--- config.mk ---
export PLATFORM = asap7
export DESIGN_NAME = ppu_oam_dma_flat
export DESIGN_NICKNAME = d
export VERILOG_FILES = /design/src/rtl/ppu_oam_dma_if.sv /design/src/rtl/ppu_oam_dma.sv /design/src/flat_wrapper.sv
export SDC_FILE = /design/constraint.sdc
export NUM_CORES = 1
export LEC_CHECK = 0
export BUFFER_PORTS_ARGS = -buffer_cell BUFx2_ASAP7_75t_R
export CAP_MARGIN = 20
export CORE_MARGIN = 1
export CORE_UTILIZATION = 45
export CORNER = BC
export DETAILED_ROUTE_END_ITERATION = 12
export PLACE_DENSITY = 0.71
export SYNTH_ARGS = -nofsm -noshare
export SYNTH_HDL_FRONTEND = slang
export SYNTH_SLANG_ARGS = --single-unit
--- constraint.sdc ---
# times in ps, capacitances in fF
create_clock -name clk -period 227 [get_ports clk]
set_input_delay 22.7 -clock clk [delete_from_list [all_inputs] [get_ports clk]]
set_output_delay 22.7 -clock clk [all_outputs]
set_load 1 [all_outputs]
--- src/rtl/ppu_oam_dma_if.sv ---
// Bus bundle for the OAM DMA engine: CPU-side read port, PPU OAM write port and control.
interface ppu_oam_dma_if;
  logic        start;
  logic [7:0]  src_page;
  logic        vblank;
  logic        mem_gnt;
  logic [7:0]  mem_rdata;
  logic [15:0] mem_addr;
  logic        mem_rd;
  logic [3:0]  oam_we;
  logic [5:0]  oam_w_addr;
  logic [31:0] oam_data_in;
  logic        busy;
  logic        done;

  modport master (
    input  start, src_page, vblank, mem_gnt, mem_rdata,
    output mem_addr, mem_rd, oam_we, oam_w_addr, oam_data_in, busy, done
  );

  modport slave (
    output start, src_page, vblank, mem_gnt, mem_rdata,
    input  mem_addr, mem_rd, oam_we, oam_w_addr, oam_data_in, busy, done
  );
endinterface

--- src/rtl/ppu_oam_dma.sv ---
// Copies NUM_SPRITES*4 bytes from a CPU memory page into PPU sprite OAM, one packed word per sprite.
module ppu_oam_dma #(
  parameter int NUM_SPRITES = 64,
  parameter bit WAIT_VBLANK = 1'b1
) (
  input logic           clk,
  input logic           rst,
  ppu_oam_dma_if.master bus
);

  typedef enum logic [2:0] {
    IDLE   = 3'd0,
    SYNC   = 3'd1,
    REQ    = 3'd2,
    DATA   = 3'd3,
    WRITE  = 3'd4,
    FINISH = 3'd5
  } state_t;

  localparam logic [7:0] LAST_BYTE = 8'(NUM_SPRITES * 4 - 1);

  state_t      state_r, state_s;
  logic [7:0]  page_r, page_s;
  logic [7:0]  b_r, b_s;
  logic [31:0] pack_r, pack_s;
  logic        busy_r, mem_rd_r, done_r;
  logic [3:0]  oam_we_r;

  // Next-state, byte counter and pack-lane update
  always_comb begin
    state_s = state_r;
    page_s  = page_r;
    b_s     = b_r;
    pack_s  = pack_r;
    case (state_r)
      IDLE: begin
        if (bus.start) begin
          page_s  = bus.src_page;
          b_s     = 8'd0;
          state_s = SYNC;
        end else begin
          state_s = IDLE;
        end
      end
      SYNC: begin
        if ((WAIT_VBLANK == 1'b0) || bus.vblank) begin
          state_s = REQ;
        end else begin
          state_s = SYNC;
        end
      end
      REQ: begin
        if (bus.mem_gnt) begin
          state_s = DATA;
        end else begin
          state_s = REQ;
        end
      end
      DATA: begin
        case (b_r[1:0])
          2'd0:    pack_s[7:0]   = bus.mem_rdata;
          2'd1:    pack_s[15:8]  = bus.mem_rdata;
          2'd2:    pack_s[23:16] = bus.mem_rdata;
          2'd3:    pack_s[31:24] = bus.mem_rdata;
          default: pack_s        = pack_r;
        endcase
        if (b_r[1:0] == 2'd3) begin
          state_s = WRITE;
        end else begin
          b_s     = b_r + 8'd1;
          state_s = REQ;
        end
      end
      WRITE: begin
        // b stays on the last lane so oam_w_addr = b[7:2] names this sprite
        if (b_r == LAST_BYTE) begin
          state_s = FINISH;
        end else begin
          b_s     = b_r + 8'd1;
          state_s = REQ;
        end
      end
      FINISH: begin
        state_s = IDLE;
      end
      default: begin
        state_s = IDLE;
      end
    endcase
  end

  // State, datapath and output flag registers; flags are decoded from the next state
  always_ff @(posedge clk or negedge rst) begin
    if (!rst) begin
      state_r  <= IDLE;
      page_r   <= 8'd0;
      b_r      <= 8'd0;
      pack_r   <= 32'd0;
      busy_r   <= 1'b0;
      mem_rd_r <= 1'b0;
      done_r   <= 1'b0;
      oam_we_r <= 4'h0;
    end else begin
      state_r  <= state_s;
      page_r   <= page_s;
      b_r      <= b_s;
      pack_r   <= pack_s;
      busy_r   <= (state_s != IDLE);
      mem_rd_r <= (state_s == REQ);
      done_r   <= (state_s == FINISH);
      oam_we_r <= (state_s == WRITE) ? 4'hF : 4'h0;
    end
  end

  assign bus.mem_addr    = {page_r, b_r};
  assign bus.mem_rd      = mem_rd_r;
  assign bus.oam_we      = oam_we_r;
  assign bus.oam_w_addr  = b_r[7:2];
  assign bus.oam_data_in = pack_r;
  assign bus.busy        = busy_r;
  assign bus.done        = done_r;

endmodule

--- src/flat_wrapper.sv ---
// flat-port wrapper written by rule: the top's interface ports become plain ports
module ppu_oam_dma_flat 
#(
  parameter int NUM_SPRITES = 64,
  parameter bit WAIT_VBLANK = 1'b1
)
  (clk, rst, bus_start, bus_src_page, bus_vblank, bus_mem_gnt, bus_mem_rdata, bus_mem_addr, bus_mem_rd, bus_oam_we, bus_oam_w_addr, bus_oam_data_in, bus_busy, bus_done);
  ppu_oam_dma_if bus_i ();
  input logic clk;
  input logic rst;
  input wire logic [$bits(bus_i.start)-1:0] bus_start;
  input wire logic [$bits(bus_i.src_page)-1:0] bus_src_page;
  input wire logic [$bits(bus_i.vblank)-1:0] bus_vblank;
  input wire logic [$bits(bus_i.mem_gnt)-1:0] bus_mem_gnt;
  input wire logic [$bits(bus_i.mem_rdata)-1:0] bus_mem_rdata;
  output wire logic [$bits(bus_i.mem_addr)-1:0] bus_mem_addr;
  output wire logic [$bits(bus_i.mem_rd)-1:0] bus_mem_rd;
  output wire logic [$bits(bus_i.oam_we)-1:0] bus_oam_we;
  output wire logic [$bits(bus_i.oam_w_addr)-1:0] bus_oam_w_addr;
  output wire logic [$bits(bus_i.oam_data_in)-1:0] bus_oam_data_in;
  output wire logic [$bits(bus_i.busy)-1:0] bus_busy;
  output wire logic [$bits(bus_i.done)-1:0] bus_done;
  assign bus_i.start = bus_start;
  assign bus_i.src_page = bus_src_page;
  assign bus_i.vblank = bus_vblank;
  assign bus_i.mem_gnt = bus_mem_gnt;
  assign bus_i.mem_rdata = bus_mem_rdata;
  assign bus_mem_addr = bus_i.mem_addr;
  assign bus_mem_rd = bus_i.mem_rd;
  assign bus_oam_we = bus_i.oam_we;
  assign bus_oam_w_addr = bus_i.oam_w_addr;
  assign bus_oam_data_in = bus_i.oam_data_in;
  assign bus_busy = bus_i.busy;
  assign bus_done = bus_i.done;
  ppu_oam_dma #(.NUM_SPRITES(NUM_SPRITES), .WAIT_VBLANK(WAIT_VBLANK)) u_core (.clk(clk), .rst(rst), .bus(bus_i));
endmodule
Yosys cells after proc, flatten, opt, wreduce, memory -nomap -nowiden --
Cells that the tools add are included.
Storage, ports and cells: bits in registers 58, logic and storage cells 47
Operators by class: equal/unequal tests 14, reductions and logical operators 10, add/subtract/negate cells 1, mux-type cells 11
Operators by type and width (number):
- 2-to-1 mux 8 bit | 3
- case mux 8 bit (3 select lines) | 1
- case mux 3 bit (5 select lines) | 1
- AND reduction 2 bit | 5
- == test 3 x 2 -> 1 bit, second input constant | 3
- == test 3 bit, second input constant | 3
- adder 8 x 1 -> 8 bit, second input constant | 1
- == test 8 bit, second input constant | 1
- 2-to-1 mux 3 bit | 2
- != test 2 bit, second input constant | 3
- nonzero test 3 bit | 2
- == test 2 bit, second input constant | 2
- 2-to-1 mux 4 bit | 1
- AND reduction 4 bit | 1
- == test 3 x 1 -> 1 bit, second input constant | 1
- logical NOT 3 bit | 1
- == test 2 x 1 -> 1 bit, second input constant | 1
- logical NOT 2 bit | 1
- 2-to-1 mux 1 bit | 2
- 2-to-1 mux 2 bit | 1

Logic depth before layout (Yosys ltp) --
Gate-level depths: netlist of the first run.
depth in word-level cells 5, depth in mapped cells 8, depth with buffers taken out 5

Least setup slack after synthesis of the first run --
Ideal clock, no wire load.
kind reg2reg, start register u_core.b_r[1], end register u_core.b_r[3], required time 212.2 ps, data arrival time 184.9 ps, stages on the path, launching flop included 7, setup slack 27.2 ps, clock period less this slack 199.8 ps, library setup time 14.8 ps, buffers on the path 1, cell sequence DFFASRHQNx1 -> OR5x2 -> NOR3x1 -> AO21x1 -> BUFx6f -> AO21x2 -> AO221x2
On the way: longest elaborated chain between the ends 3, elaborated cells between the ends (all ways) 9, classes of those cells add/sub (1); eq/ne (4); mux (3); reduce/logical (1)
Ends and longest elaborated chain:
- from (decl) | line ppu_oam_dma.sv:24 | logic [7:0] b_r, b_s;
- from (signal assigned) | line ppu_oam_dma.sv:106 | b_r <= b_s;
- adder 8 x 1 -> 8 bit, or another cell as far along | line ppu_oam_dma.sv:70, ppu_oam_dma.sv:79
- 2-to-1 mux 8 bit, or another cell as far along | line ppu_oam_dma.sv:76 | if (b_r == LAST_BYTE) begin
- case mux 8 bit (3 select lines) / AND reduction 4 bit (equally long branches)
Several ways; a longest one is shown, not always the timed one. The select of a mux whose other input is x is not followed. A chain may end at the register's enable or synchronous reset.

Worst setup path after layout of the first run --
Ends and elaborated chain as after synthesis.

==> summary.txt, run 1 <==
Global routing
  – Pin count of the biggest net entering global routing: between 50 and 60
  – First-pass GRT wire length: 1.24 mm
  – Total congestion overflow: 0
  – Number of global-route vias before repair: about 2800
  – Total Routing Usage GR: 7.50%

STA
  – Period minus WS final: roughly 210 ps
  – Max_slew headroom: 43.2%
  – Fin Clk Skew: between 5 and 6 ps
  – Peak Freq: about 4700 MHz
  – Final setup vio count: 0
  – Final hold viol count: 0
  – Hold Slack: ~2.3 ps
  – RSZ-0062 raised after global routing: no
  – Setup total negative slack: 0 ps
  – Worst-margin pin slew: 182 ps
  – Period utilization: between 90 and 100%
  – Max Slew Vio Count: 0

Pwr
  – Pwr Density: approximately 34000 mW/mm2
  – Tot Pwr: ~1.7 mW
  – Maximum VDD drop: roughly 8 mV
  – LEAKAGE: roughly 22 nW

Setup path
  – CP Class: register to register
  – Crit path arrival time: 244 ps
  – Worst Path Max Fanout: 9
  – Worst endpoint required time: roughly 260 ps
  – Crit. End Element: register
  – CP Launch Type: register

Yosys
  – Area share of the largest cell type after synthesis: 54.2%
  – Top cells by count, synth: 58 x INVx1, 55 x DFFASRHQNx1, 28 x NAND2x1
  – Cell Area, Synth: between 30 and 40 um2
  – Count leader, synth: INVx1
  – Count of cell types in the netlist: 28
  – Synth Flop Type: DFFASRHQNx1
  – Register area share after synthesis: a little over half
  – Syn Area/Cell: between 0.1 and 0.15 um2
  – Synthesized instance count: between 200 and 300
  – Register bit total from synthesis: 55
  – Ys async rst share: 100%
  – Ys Warns: 1
  – Synth area leaders: DFFASRHQNx1 54%, OA21x2 7.2%, INVx1 6.6%
  – Leading area contributor after synthesis: DFFASRHQNx1

Finish
  – FILL cells: about 500
  – Nets: ~440
  – Area of the multi-input gates: around 13 um2
  – Fraction of layout cells with a size suffix above 1: between 30% and 40%
  – Area Growth Syn to Fin: 28.2%
  – Register Area: around 21 um2
  – Post-Layout Cell Count: about 480
  – Post-route cell area: 49.3 um2
  – N_diodes: 0

Floorplanning
  – Die height: 11.2 um
  – Die W: 11.2 um
  – Starting Density: a little under half
  – Core Box Area: between 80 and 90 um2
  – FP Rows: 33
  – Io pins: 82
  – Total die area: 126 um2

Drt
  – Via density: roughly 5.7
  – DR WL/cell: around 1.5 um
  – Detail Route Antenna Nets: 0
  – DR pass1 iterations: 2
  – Remaining DRCs: 0
  – Via count: 2760
  – 1st-iter DRT viols: 44
  – Final WL: between 700 and 800 um

CTS
  – CTS Sinks: 55
  – Clock Tree Buf Depth: 2
  – Inserted Clock Buffers: 5
  – Clk root buf: BUFx2
  – Clk slew on worst S/H paths: 38 ps
  – Skew-Pair Late Insertion Delay: about 43 ps
  – Post-CTS Setup Inserts: 0
  – TritonCTS clock tree: done
  – CTS H-tree lvls: 2

Hold path
  – Hold WC Path Type: input port to asynchronous set/reset pin

Placement
  – Placed Instances: between 400 and 500
  – Dpl hpwl: around 550 um
  – PortBufs: a little over 80
  – GPL Wtd Cong: approximately 0.51
  – Total placed instance area: between 40 and 50 um2

Run status
  – Status: finished, final reports clean

Flow run
  – Max-cap violations: 0
==> stage by stage <==
stage | setup WS, ps | utilization, %
2_1_floorplan | 27.2 | -
3_3_place_gp | 23.2 | 58.0
3_5_place_dp | 19.6 | 58.0
4_1_cts | 16.2 | 60.3
5_1_grt | 9.03 | 60.3
6_report | 15.3 | 60.3
==> sequential cells by signal, indices dropped and copies added (netlist names) <==
name	flops
u_core.bus.oam_data_in	32
u_core.b_r	8
u_core.page_r	8
u_core.state_r	3
u_core.bus.busy	1
u_core.bus.done	1
u_core.bus.mem_rd	1
u_core.bus.oam_we	1
==> critical path, stage by stage (launching register included) <==
cell         delay, ps
DFFASRHQNx1         61
NOR2x1              25
AND3x1              42
AO21x1              26
AO21x2              22
AO221x2             25
==> path summary, 6_finish.rpt <==
kind | start | end | slack [ps] | cells past startpoint
setup / recovery | u_core.b_r[1]$_DFFE_PN0P_ | u_core.b_r[3]$_DFFE_PN0P_ | 15 | 5
hold / removal | rst | u_core.bus.oam_data_in[6]$_DFFE_PN0P_ | 2 | 1
setup reg to reg | u_core.b_r[1]$_DFFE_PN0P_ | u_core.b_r[3]$_DFFE_PN0P_ | 15 | 5
hold reg to reg | u_core.b_r[4]$_DFFE_PN0P_ | u_core.b_r[4]$_DFFE_PN0P_ | 46 | 1
max in group asynchronous | rst | u_core.page_r[7]$_DFFE_PN0P_ | 179 | 1
min in group clk | bus_mem_rdata[0] | u_core.bus.oam_data_in[24]$_DFFE_PN0P_ | 3 | 3
==> cells in the final DEF, fill, tap and decap left out, drive strengths merged, types with 2 or more instances in the layout <==
cell	instances
OR3	6
AO21	24
AND3	4
OR4	2
INV	60
OA21	27
OAI21	2
AND2	11
NOR3	2
AND4	2
DFFASRHQN	55
NOR2	14
AO22	3
AOI21	2
BUF	110
NAND2	28
OR5	3
TIEHI	55
==> cells by family (layout without fill, tap and decap cells) <==
| family | Yosys count | in the layout | share of synthesized area [%] |
|---|---|---|---|
| xor+xnor | 1 | 1 | 0.417 |
| buf+inv | 80 | 170 | 11.4 |
| simple gates | 73 | 73 | 17.4 |
| other cells | 1 | 55 | 0.114 |
| flops | 55 | 55 | 54.2 |
| compound gates | 62 | 62 | 16.5 |
==> cell type report <==
| cell class | instances | share of cell area, % |
|---|---|---|
| Sequential cell | 55 | 42.3 |
| Multi-Input combinational cell | 136 | 26.7 |
| Timing Repair Buffer | 104 | 15.6 |
| Inverter | 58 | 5.15 |
| Tie cell | 55 | 4.88 |
| Tap cell | 66 | 3.90 |
| Clock buffer | 6 | 1.09 |
| Clock inverter | 2 | 0.355 |
==> power breakdown <==
group | switching (mW) | total (mW) | leakage [nW] | internal [mW]
combinational | 0.363 | 0.808 | 15.5 | 0.445
clock | 0.119 | 0.176 | 0.500 | 0.0573
sequential | 0.118 | 0.697 | 6.36 | 0.579
total | 0.600 | 1.68 | 22.4 | 1.08
==> metal layers <==
| metal | global-route usage [%] | wire length, um | vias to the layer above |
|---|---|---|---|
| M1 | - | - | 1067 |
| M2 | 16.0 | 274 | 1500 |
| M3 | 15.5 | 360 | 148 |
| M4 | 2.42 | 66 | 45 |
| M5 | 2.82 | 38 | 0 |
| M6 | 0 | 0 | 0 |
| M7 | 0 | 0 | - |
==> timing repair <==
| action | 4_1_cts | 5_1_grt |
|---|---|---|
| endpoints found under the hold margin | 40 | 0 |
| hold buffers | 16 | 0 |
| resized for setup | 0 | 0 |
(Power assumes the default switching activity.)
==> run 2: changes to the inputs <==
Settings changed: CTS_BUF_LIST from default to BUFx8_ASAP7_75t_R, CTS_CLUSTER_SIZE from default to 24.
==> run 2 against run 1 <==
  * The run now ends with hold timing unresolved
  * Setup slack improved by 1.5 ps
  * Fmax up 0.70%
  * Sequential power is essentially flat
  * Final area fell by 1.2%
  * Clock-buffer cell count did not move
  * Sequential share of layout area rose by 0.51 points
  * Sequential cell count stayed put
  * Power is 4.1% higher
  * Clock skew shrank 2.5 ps
  * Hold slack got worse by 2.3 ps
  * Wire length shrank 0.81%
==> summary.txt, run 2 (same netlist as run 1, synthesis figures left out) <==
STA
  – Final setup margin: 16.8 ps (+1.48 ps)
  – Period utilization: 92.6% (-0.65 points)
  – Worst-margin pin slew: 176 ps (-5.24 ps)
  – Hold Slack: -0.0793 ps (-2.35 ps)
  – Fin Clk Skew: 2.51 ps (-2.55 ps)
  – Final setup vio count: 0 (unchanged)
  – Max Slew Vio Count: 0 (unchanged)
  – Final hold viol count: 1 (+1)
  – Period minus WS final: 210 ps (-1.48 ps)
  – Setup total negative slack: 0 ps (unchanged)
  – RSZ-0062 raised after global routing: no
  – Peak Freq: 4760 MHz (+0.70%)
  – Max_slew headroom: 44.9% (+1.6 points)

Setup path
  – Crit path arrival time: 235 ps (-9 ps)
  – Crit. End Element: register
  – CP Launch Type: register
  – CP Class: register to register
  – Worst endpoint required time: 252 ps (-8 ps)
  – Worst Path Max Fanout: 9 (unchanged)

Finish
  – Fraction of layout cells with a size suffix above 1: 35.2% (-2.3 points)
  – Commonest non-fill, non-tap cell in the layout: BUFx2
  – Largest register FFs: 32 (unchanged)
  – Core Util, Final: 59.6% (-0.71 points)
  – Post-Layout Cell Count: 467 (-3.1%)
  – Nets: 421 (-3.4%)
  – Most frequent cells in the layout: 82 x BUFx2, 58 x INVx1, 55 x DFFASRHQNx1, 55 x TIEHIx1, 28 x NAND2x1
  – N_diodes: 0 (unchanged)
  – Post-route cell area: 48.7 um2 (-1.2%)
  – Area Growth Syn to Fin: 26.6%

Global routing
  – First-pass GRT wire length: 1.21 mm (-2.1%)
  – Number of global-route vias before repair: 2734 (-2.8%)
  – Total Routing Usage GR: 7.32% (-0.18 points)
  – Total congestion overflow: 0 (unchanged)
  – Pin count of the biggest net entering global routing: 56 (unchanged)

Floorplanning
  – Io pins: 82 (unchanged)
  – FP Rows: 33 (unchanged)
  – Die W: 11.2 um (unchanged)
  – Core Box Area: 81.8 um2 (unchanged)
  – Die height: 11.2 um (unchanged)
  – Total die area: 126 um2 (unchanged)
  – Starting Density: 47.0% (unchanged)

Placement
  – GPL Wtd Cong: 0.513 (unchanged)
  – Placed Instances: 458 (unchanged)
  – Dpl hpwl: 554 um (unchanged)
  – Total placed instance area: 47.4 um2 (unchanged)
  – PortBufs: 81 (unchanged)
  – Post-place setup slack: 19.6 ps (unchanged)

CTS
  – Inserted Clock Buffers: 5 (unchanged)
  – Post-CTS Setup Inserts: 0 (unchanged)
  – Clock Tree Buf Depth: 2 (unchanged)
  – Clk slew on worst S/H paths: 18 ps (-20 ps)
  – Skew-Pair Late Insertion Delay: 37 ps (-6 ps)
  – CTS H-tree lvls: 2 (unchanged)
  – TritonCTS clock tree: done
  – CTS Sinks: 55 (unchanged)
  – Post-CTS resize count: 0 (unchanged)
  – Clk root buf: BUFx8
  – Hold-fix buffers, CTS: 1 (-15)

Hold path
  – Hold WC Path Type: input port to register

Drt
  – Remaining DRCs: 0 (unchanged)
  – DR WL/cell: 1.57 um (+2.4%)
  – DR pass1 iterations: 2 (unchanged)
  – Via density: 5.78 (+1.0%)
  – Via count: 2701 (-2.1%)
  – Final WL: 734 um (-0.81%)
  – Detail Route Antenna Nets: 0 (unchanged)
  – 1st-iter DRT viols: 48 (+9.1%)

Run status
  – Status: finished with violations
  – Failing checks: hold timing

Pwr
  – Tot Pwr: 1.75 mW (+4.1%)
  – LEAKAGE: 22.3 nW (-0.49%)
  – Pwr Density: 35900 mW/mm2 (+5.3%)
  – Maximum VDD drop: 7.62 mV (-7.4%)

Flow run
  – Max-cap violations: 0 (unchanged)
run 2: final cells by class:
cell class / count / area (um2)
multi-input combinational: 136 / 13.2
inverter: 58 / 2.54
tap: 66 / 1.92
sequential: 55 / 20.8
tie: 55 / 2.41
timing repair buffer: 89 / 6.59
clock buffer: 6 / 1.05
clock inverter: 2 / 0.175
fill: 499 / 33.1
run 2: path summary, 6_finish.rpt:
check                                          start  depth (start not counted)                                endpoint  slack, ps
hold reg to reg            u_core.b_r[4]$_DFFE_PN0P_                          1               u_core.b_r[4]$_DFFE_PN0P_         45
setup / recovery           u_core.b_r[1]$_DFFE_PN0P_                          5               u_core.b_r[3]$_DFFE_PN0P_         17
hold / removal                      bus_mem_rdata[0]                          2  u_core.bus.oam_data_in[24]$_DFFE_PN0P_      -0.08
max in group asynchronous                        rst                          1            u_core.page_r[7]$_DFFE_PN0P_        177
min in group asynchronous                        rst                          1   u_core.bus.oam_data_in[6]$_DFFE_PN0P_         15
setup reg to reg           u_core.b_r[1]$_DFFE_PN0P_                          5               u_core.b_r[3]$_DFFE_PN0P_         17
run 2: layer usage:
layer / GRT usage [%] / wire length, um
M2: 15.9 / 268
M3: 14.9 / 350
M4: 2.00 / 70
M5: 3.08 / 44
M6: 0 / 0
M7: 0 / 0
run 2: report_power, final:
part           internal [mW]  leakage, nW  total [mW]  switching [mW]
Combinational          0.441         14.9       0.803           0.362
Sequential             0.581         6.36       0.699           0.118
Clock                  0.126         1.04       0.247           0.121
Total                   1.15         22.3        1.75           0.602
run 2: worst max-delay path: stages, from the launching register on:
cell         delay (ps)
DFFASRHQNx1          56
NOR2x1               25
AND3x1               42
AO21x1               26
AO21x2               22
AO221x2              25
==> run 3: changes to the inputs <==
Settings changed: ABC_AREA from default to 1.
==> run 3 against run 2 <==
  * The run now ends clean
  * Area after synthesis up 4.1%
  * Non-clock buffer count up 7
  * Clock-buffer cell count unchanged
  * Largest cell class unchanged
==> summary.txt, run 3 <==
Finish
  – Post-Layout Cell Count: 504 (+7.9%)
  – N_diodes: 0 (unchanged)
  – Largest register FFs: 32 (unchanged)
  – Nets: 456 (+8.3%)
  – Post-route cell area: 51.5 um2 (+5.7%)
  – Most frequent cells in the layout: 89 x BUFx2, 62 x INVx1, 60 x NOR2x1, 55 x DFFASRHQNx1, 55 x TIEHIx1
  – Fraction of layout cells with a size suffix above 1: 27.3% (-7.9 points)
  – Area Growth Syn to Fin: 28.7%
  – Commonest non-fill, non-tap cell in the layout: BUFx2
  – Register Area: 20.8 um2 (unchanged)
  – FILL cells: 490 (-1.8%)
  – Area of the multi-input gates: 15.1 um2 (+14%)

Pwr
  – Sequential share of power: 38.9% (-1.0 points)
  – Clk pwr share: 13.6% (-0.5 points)
  – Internal Pwr Total: 1.10 mW (-4.2%)
  – Pwr Density: 34700 mW/mm2 (-3.5%)
  – Part of the power in combinational logic: 47.5% (+1.6 points)
  – P_sw: 0.687 mW (+14%)
  – Maximum VDD drop: 7.89 mV (+3.6%)
  – Sw frac: 38.5% (+4.1 points)
  – LEAKAGE: 22.9 nW (+2.6%)

Setup path
  – CP Launch Type: register
  – CP max stage delay: 61 ps (+5 ps)
  – Worst endpoint required time: 251 ps (about the same)
  – CP bufs+invs: 2 (+2)
  – Slowest cell on the critical path: DFFASRHQNx1
  – Worst Path Max Fanout: 7 (-2)
  – Crit-path cells: INVx1 -> NAND3x1 -> NAND2x1 -> NOR2x1 -> INVx2 -> NAND2x2 -> NOR2x1 -> NOR2x1
  – Crit path arrival time: 229 ps (-6 ps)
  – CP delay by family, top: simple AND/OR/NAND/NOR gates
  – CP Class: register to register
  – Crit. End Element: register
  – Most frequent cell on the critical path: NOR2x1

Yosys
  – Register bit total from synthesis: 55 (unchanged)
  – Synth area leaders: DFFASRHQNx1 52%, NOR2x1 13%, AO21x1 9.0%
  – Ys async rst share: 100% (unchanged)
  – Cell Area, Synth: 40.0 um2 (+4.1%)
  – Register area share after synthesis: 52.1% (-2.1 points)
  – Count leader, synth: INVx1
  – Synthesized instance count: 294 (+8.1%)
  – Synth Flop Type: DFFASRHQNx1
  – Area share of the largest cell type after synthesis: 52.1% (-2.1 points)
  – Top cells by count, synth: 61 x INVx1, 60 x NOR2x1, 55 x DFFASRHQNx1
  – Syn Area/Cell: 0.136 um2 (-3.7%)
  – Leading area contributor after synthesis: DFFASRHQNx1
  – Ys Warns: 1 (unchanged)
  – Count of cell types in the netlist: 20 (-29%)

CTS
  – Inserted Clock Buffers: 5 (unchanged)
  – CTS H-tree lvls: 2 (unchanged)
  – Clk slew on worst S/H paths: 15 ps (-3 ps)
  – Post-CTS Setup Inserts: 0 (unchanged)
  – Clock Tree Buf Depth: 2 (unchanged)
  – TritonCTS clock tree: done
  – Post-CTS resize count: 0 (unchanged)
  – Skew-Pair Late Insertion Delay: 38 ps (about the same)
  – Hold-fix buffers, CTS: 8 (+7)
  – Clk root buf: BUFx8
  – CTS Sinks: 55 (unchanged)

STA
  – Period utilization: 90.3% (-2.3 points)
  – Peak Freq: 4880 MHz (+2.6%)
  – Max Slew Vio Count: 0 (unchanged)
  – RSZ-0062 raised after global routing: no
  – Worst-margin pin slew: 185 ps (+8.98 ps)
  – Hold Slack: 0.791 ps (+0.870 ps)
  – Max_slew headroom: 42.1% (-2.8 points)
  – Final setup margin: 22.0 ps (+5.25 ps)
  – Final hold viol count: 0 (-1)
  – Final setup vio count: 0 (unchanged)
  – Fin Clk Skew: 2.37 ps (-0.143 ps)
  – Setup total negative slack: 0 ps (unchanged)
  – Period minus WS final: 205 ps (-5.25 ps)

Floorplanning
  – Io pins: 82 (unchanged)
  – Die W: 11.4 um (+1.7%)
  – Total die area: 131 um2 (+3.4%)
  – FP Rows: 34 (+3.0%)
  – Starting Density: 46.4% (-0.61 points)
  – Die height: 11.4 um (+1.7%)
  – Core Box Area: 86.3 um2 (+5.5%)

Drt
  – Detail Route Antenna Nets: 0 (unchanged)
  – Remaining DRCs: 0 (unchanged)
  – Via density: 5.39 (-6.8%)
  – Final WL: 720 um (-1.9%)
  – Wire length on M2: 285 um (+6.3%)
  – DR pass1 iterations: 3 (+1)
  – Wire length on M4: 62 um (-11%)
  – Routed wl M3: 332 um (-5.1%)
  – 1st-iter DRT viols: 21 (-56%)
  – DR WL/cell: 1.43 um (-9.1%)
  – Via count: 2717 (+0.59%)

Placement
  – Placed Instances: 488 (+6.6%)
  – Post-place setup slack: 25.4 ps (+5.82 ps)
  – PortBufs: 81 (unchanged)
  – GPL Wtd Cong: 0.529 (+3.0%)
  – Dpl hpwl: 554 um (unchanged)
  – Total placed instance area: 49.7 um2 (+4.9%)

Global routing
  – Total Routing Usage GR: 6.84% (-0.48 points)
  – Number of global-route vias before repair: 2715 (-0.69%)
  – First-pass GRT wire length: 1.19 mm (-1.5%)
  – Total congestion overflow: 0 (unchanged)
  – Pin count of the biggest net entering global routing: 56 (unchanged)

Run status
  – Status: finished, final reports clean

Hold path
  – Hold WC Path Type: input port to register

Flow run
  – Max-cap violations: 0 (unchanged)
run 3: logic make-up (layout without fill, tap and decap cells):
logic type	after synthesis	count (layout)	synth area share, %
buffers and inverters	81	169	10.2
and+or+nand+nor	101	101	24.3
DFF	55	55	52.1
AOI/OAI and AO/OA	55	55	13.0
xor gates and xnor gates	1	1	0.401
other	1	55	0.109
run 3: cell type report:
cell class                 count  area share [%]
sequential                    55            40.5
multi-input combinational    157            29.3
timing repair buffer          96            13.8
inverter                      65            5.63
tie                           55            4.67
tap                           68            3.85
clock buffer                   6            2.04
clock inverter                 2           0.283
run 3: worst paths after layout:
path | to | from | slack, ps | cells after the start
worst max-delay path | u_core.b_r[5]$_DFFE_PN0P_ | u_core.state_r[2]$_DFF_PN0_ | 22 | 8
worst min-delay path | u_core.bus.oam_data_in[14]$_DFFE_PN0P_ | bus_mem_rdata[6] | 0.8 | 2
worst max register to register | u_core.b_r[5]$_DFFE_PN0P_ | u_core.state_r[2]$_DFF_PN0_ | 22 | 8
worst min register to register | u_core.bus.oam_data_in[31]$_DFFE_PN0P_ | u_core.bus.oam_data_in[31]$_DFFE_PN0P_ | 53 | 2
max in group asynchronous | u_core.state_r[0]$_DFF_PN0_ | rst | 172 | 1
min in group asynchronous | u_core.bus.oam_data_in[22]$_DFFE_PN0P_ | rst | 15 | 1
run 3: worst reg2reg max path, stage by stage (launching register included):
cell	delay (ps)
DFFASRHQNx1	61
INVx1	18
NAND3x1	20
NAND2x1	12
NOR2x1	15
INVx2	18
NAND2x2	25
NOR2x1	15
NOR2x1	8
run 3: power groups by stage:
stage	registers [mW]	clock network, mW	logic, mW
after floorplan	0.689	0	0.620
after global placement	0.702	0	0.845
after detailed placement	0.704	0	0.852
after CTS	0.696	0.247	0.859
after global routing	0.705	0.257	0.898
final	0.695	0.243	0.848
run 3: per-layer routing:
| metal | share of wire, % | GRT usage, % | up-vias |
|---|---|---|---|
| M1 | - | - | 1093 |
| M2 | 40 | 15.5 | 1432 |
| M3 | 46 | 13.1 | 151 |
| M4 | 8.6 | 2.34 | 41 |
| M5 | 5.6 | 2.83 | 0 |
| M6 | 0 | 0 | 0 |
| M7 | 0 | 0 | - |
run 3: per-stage QoR:
step | power, mW | util [%]
2_1_floorplan | 1.31 | -
3_3_place_gp | 1.55 | 57.7
3_5_place_dp | 1.56 | 57.7
4_1_cts | 1.80 | 59.7
5_1_grt | 1.86 | 59.7
6_report | 1.79 | 59.7
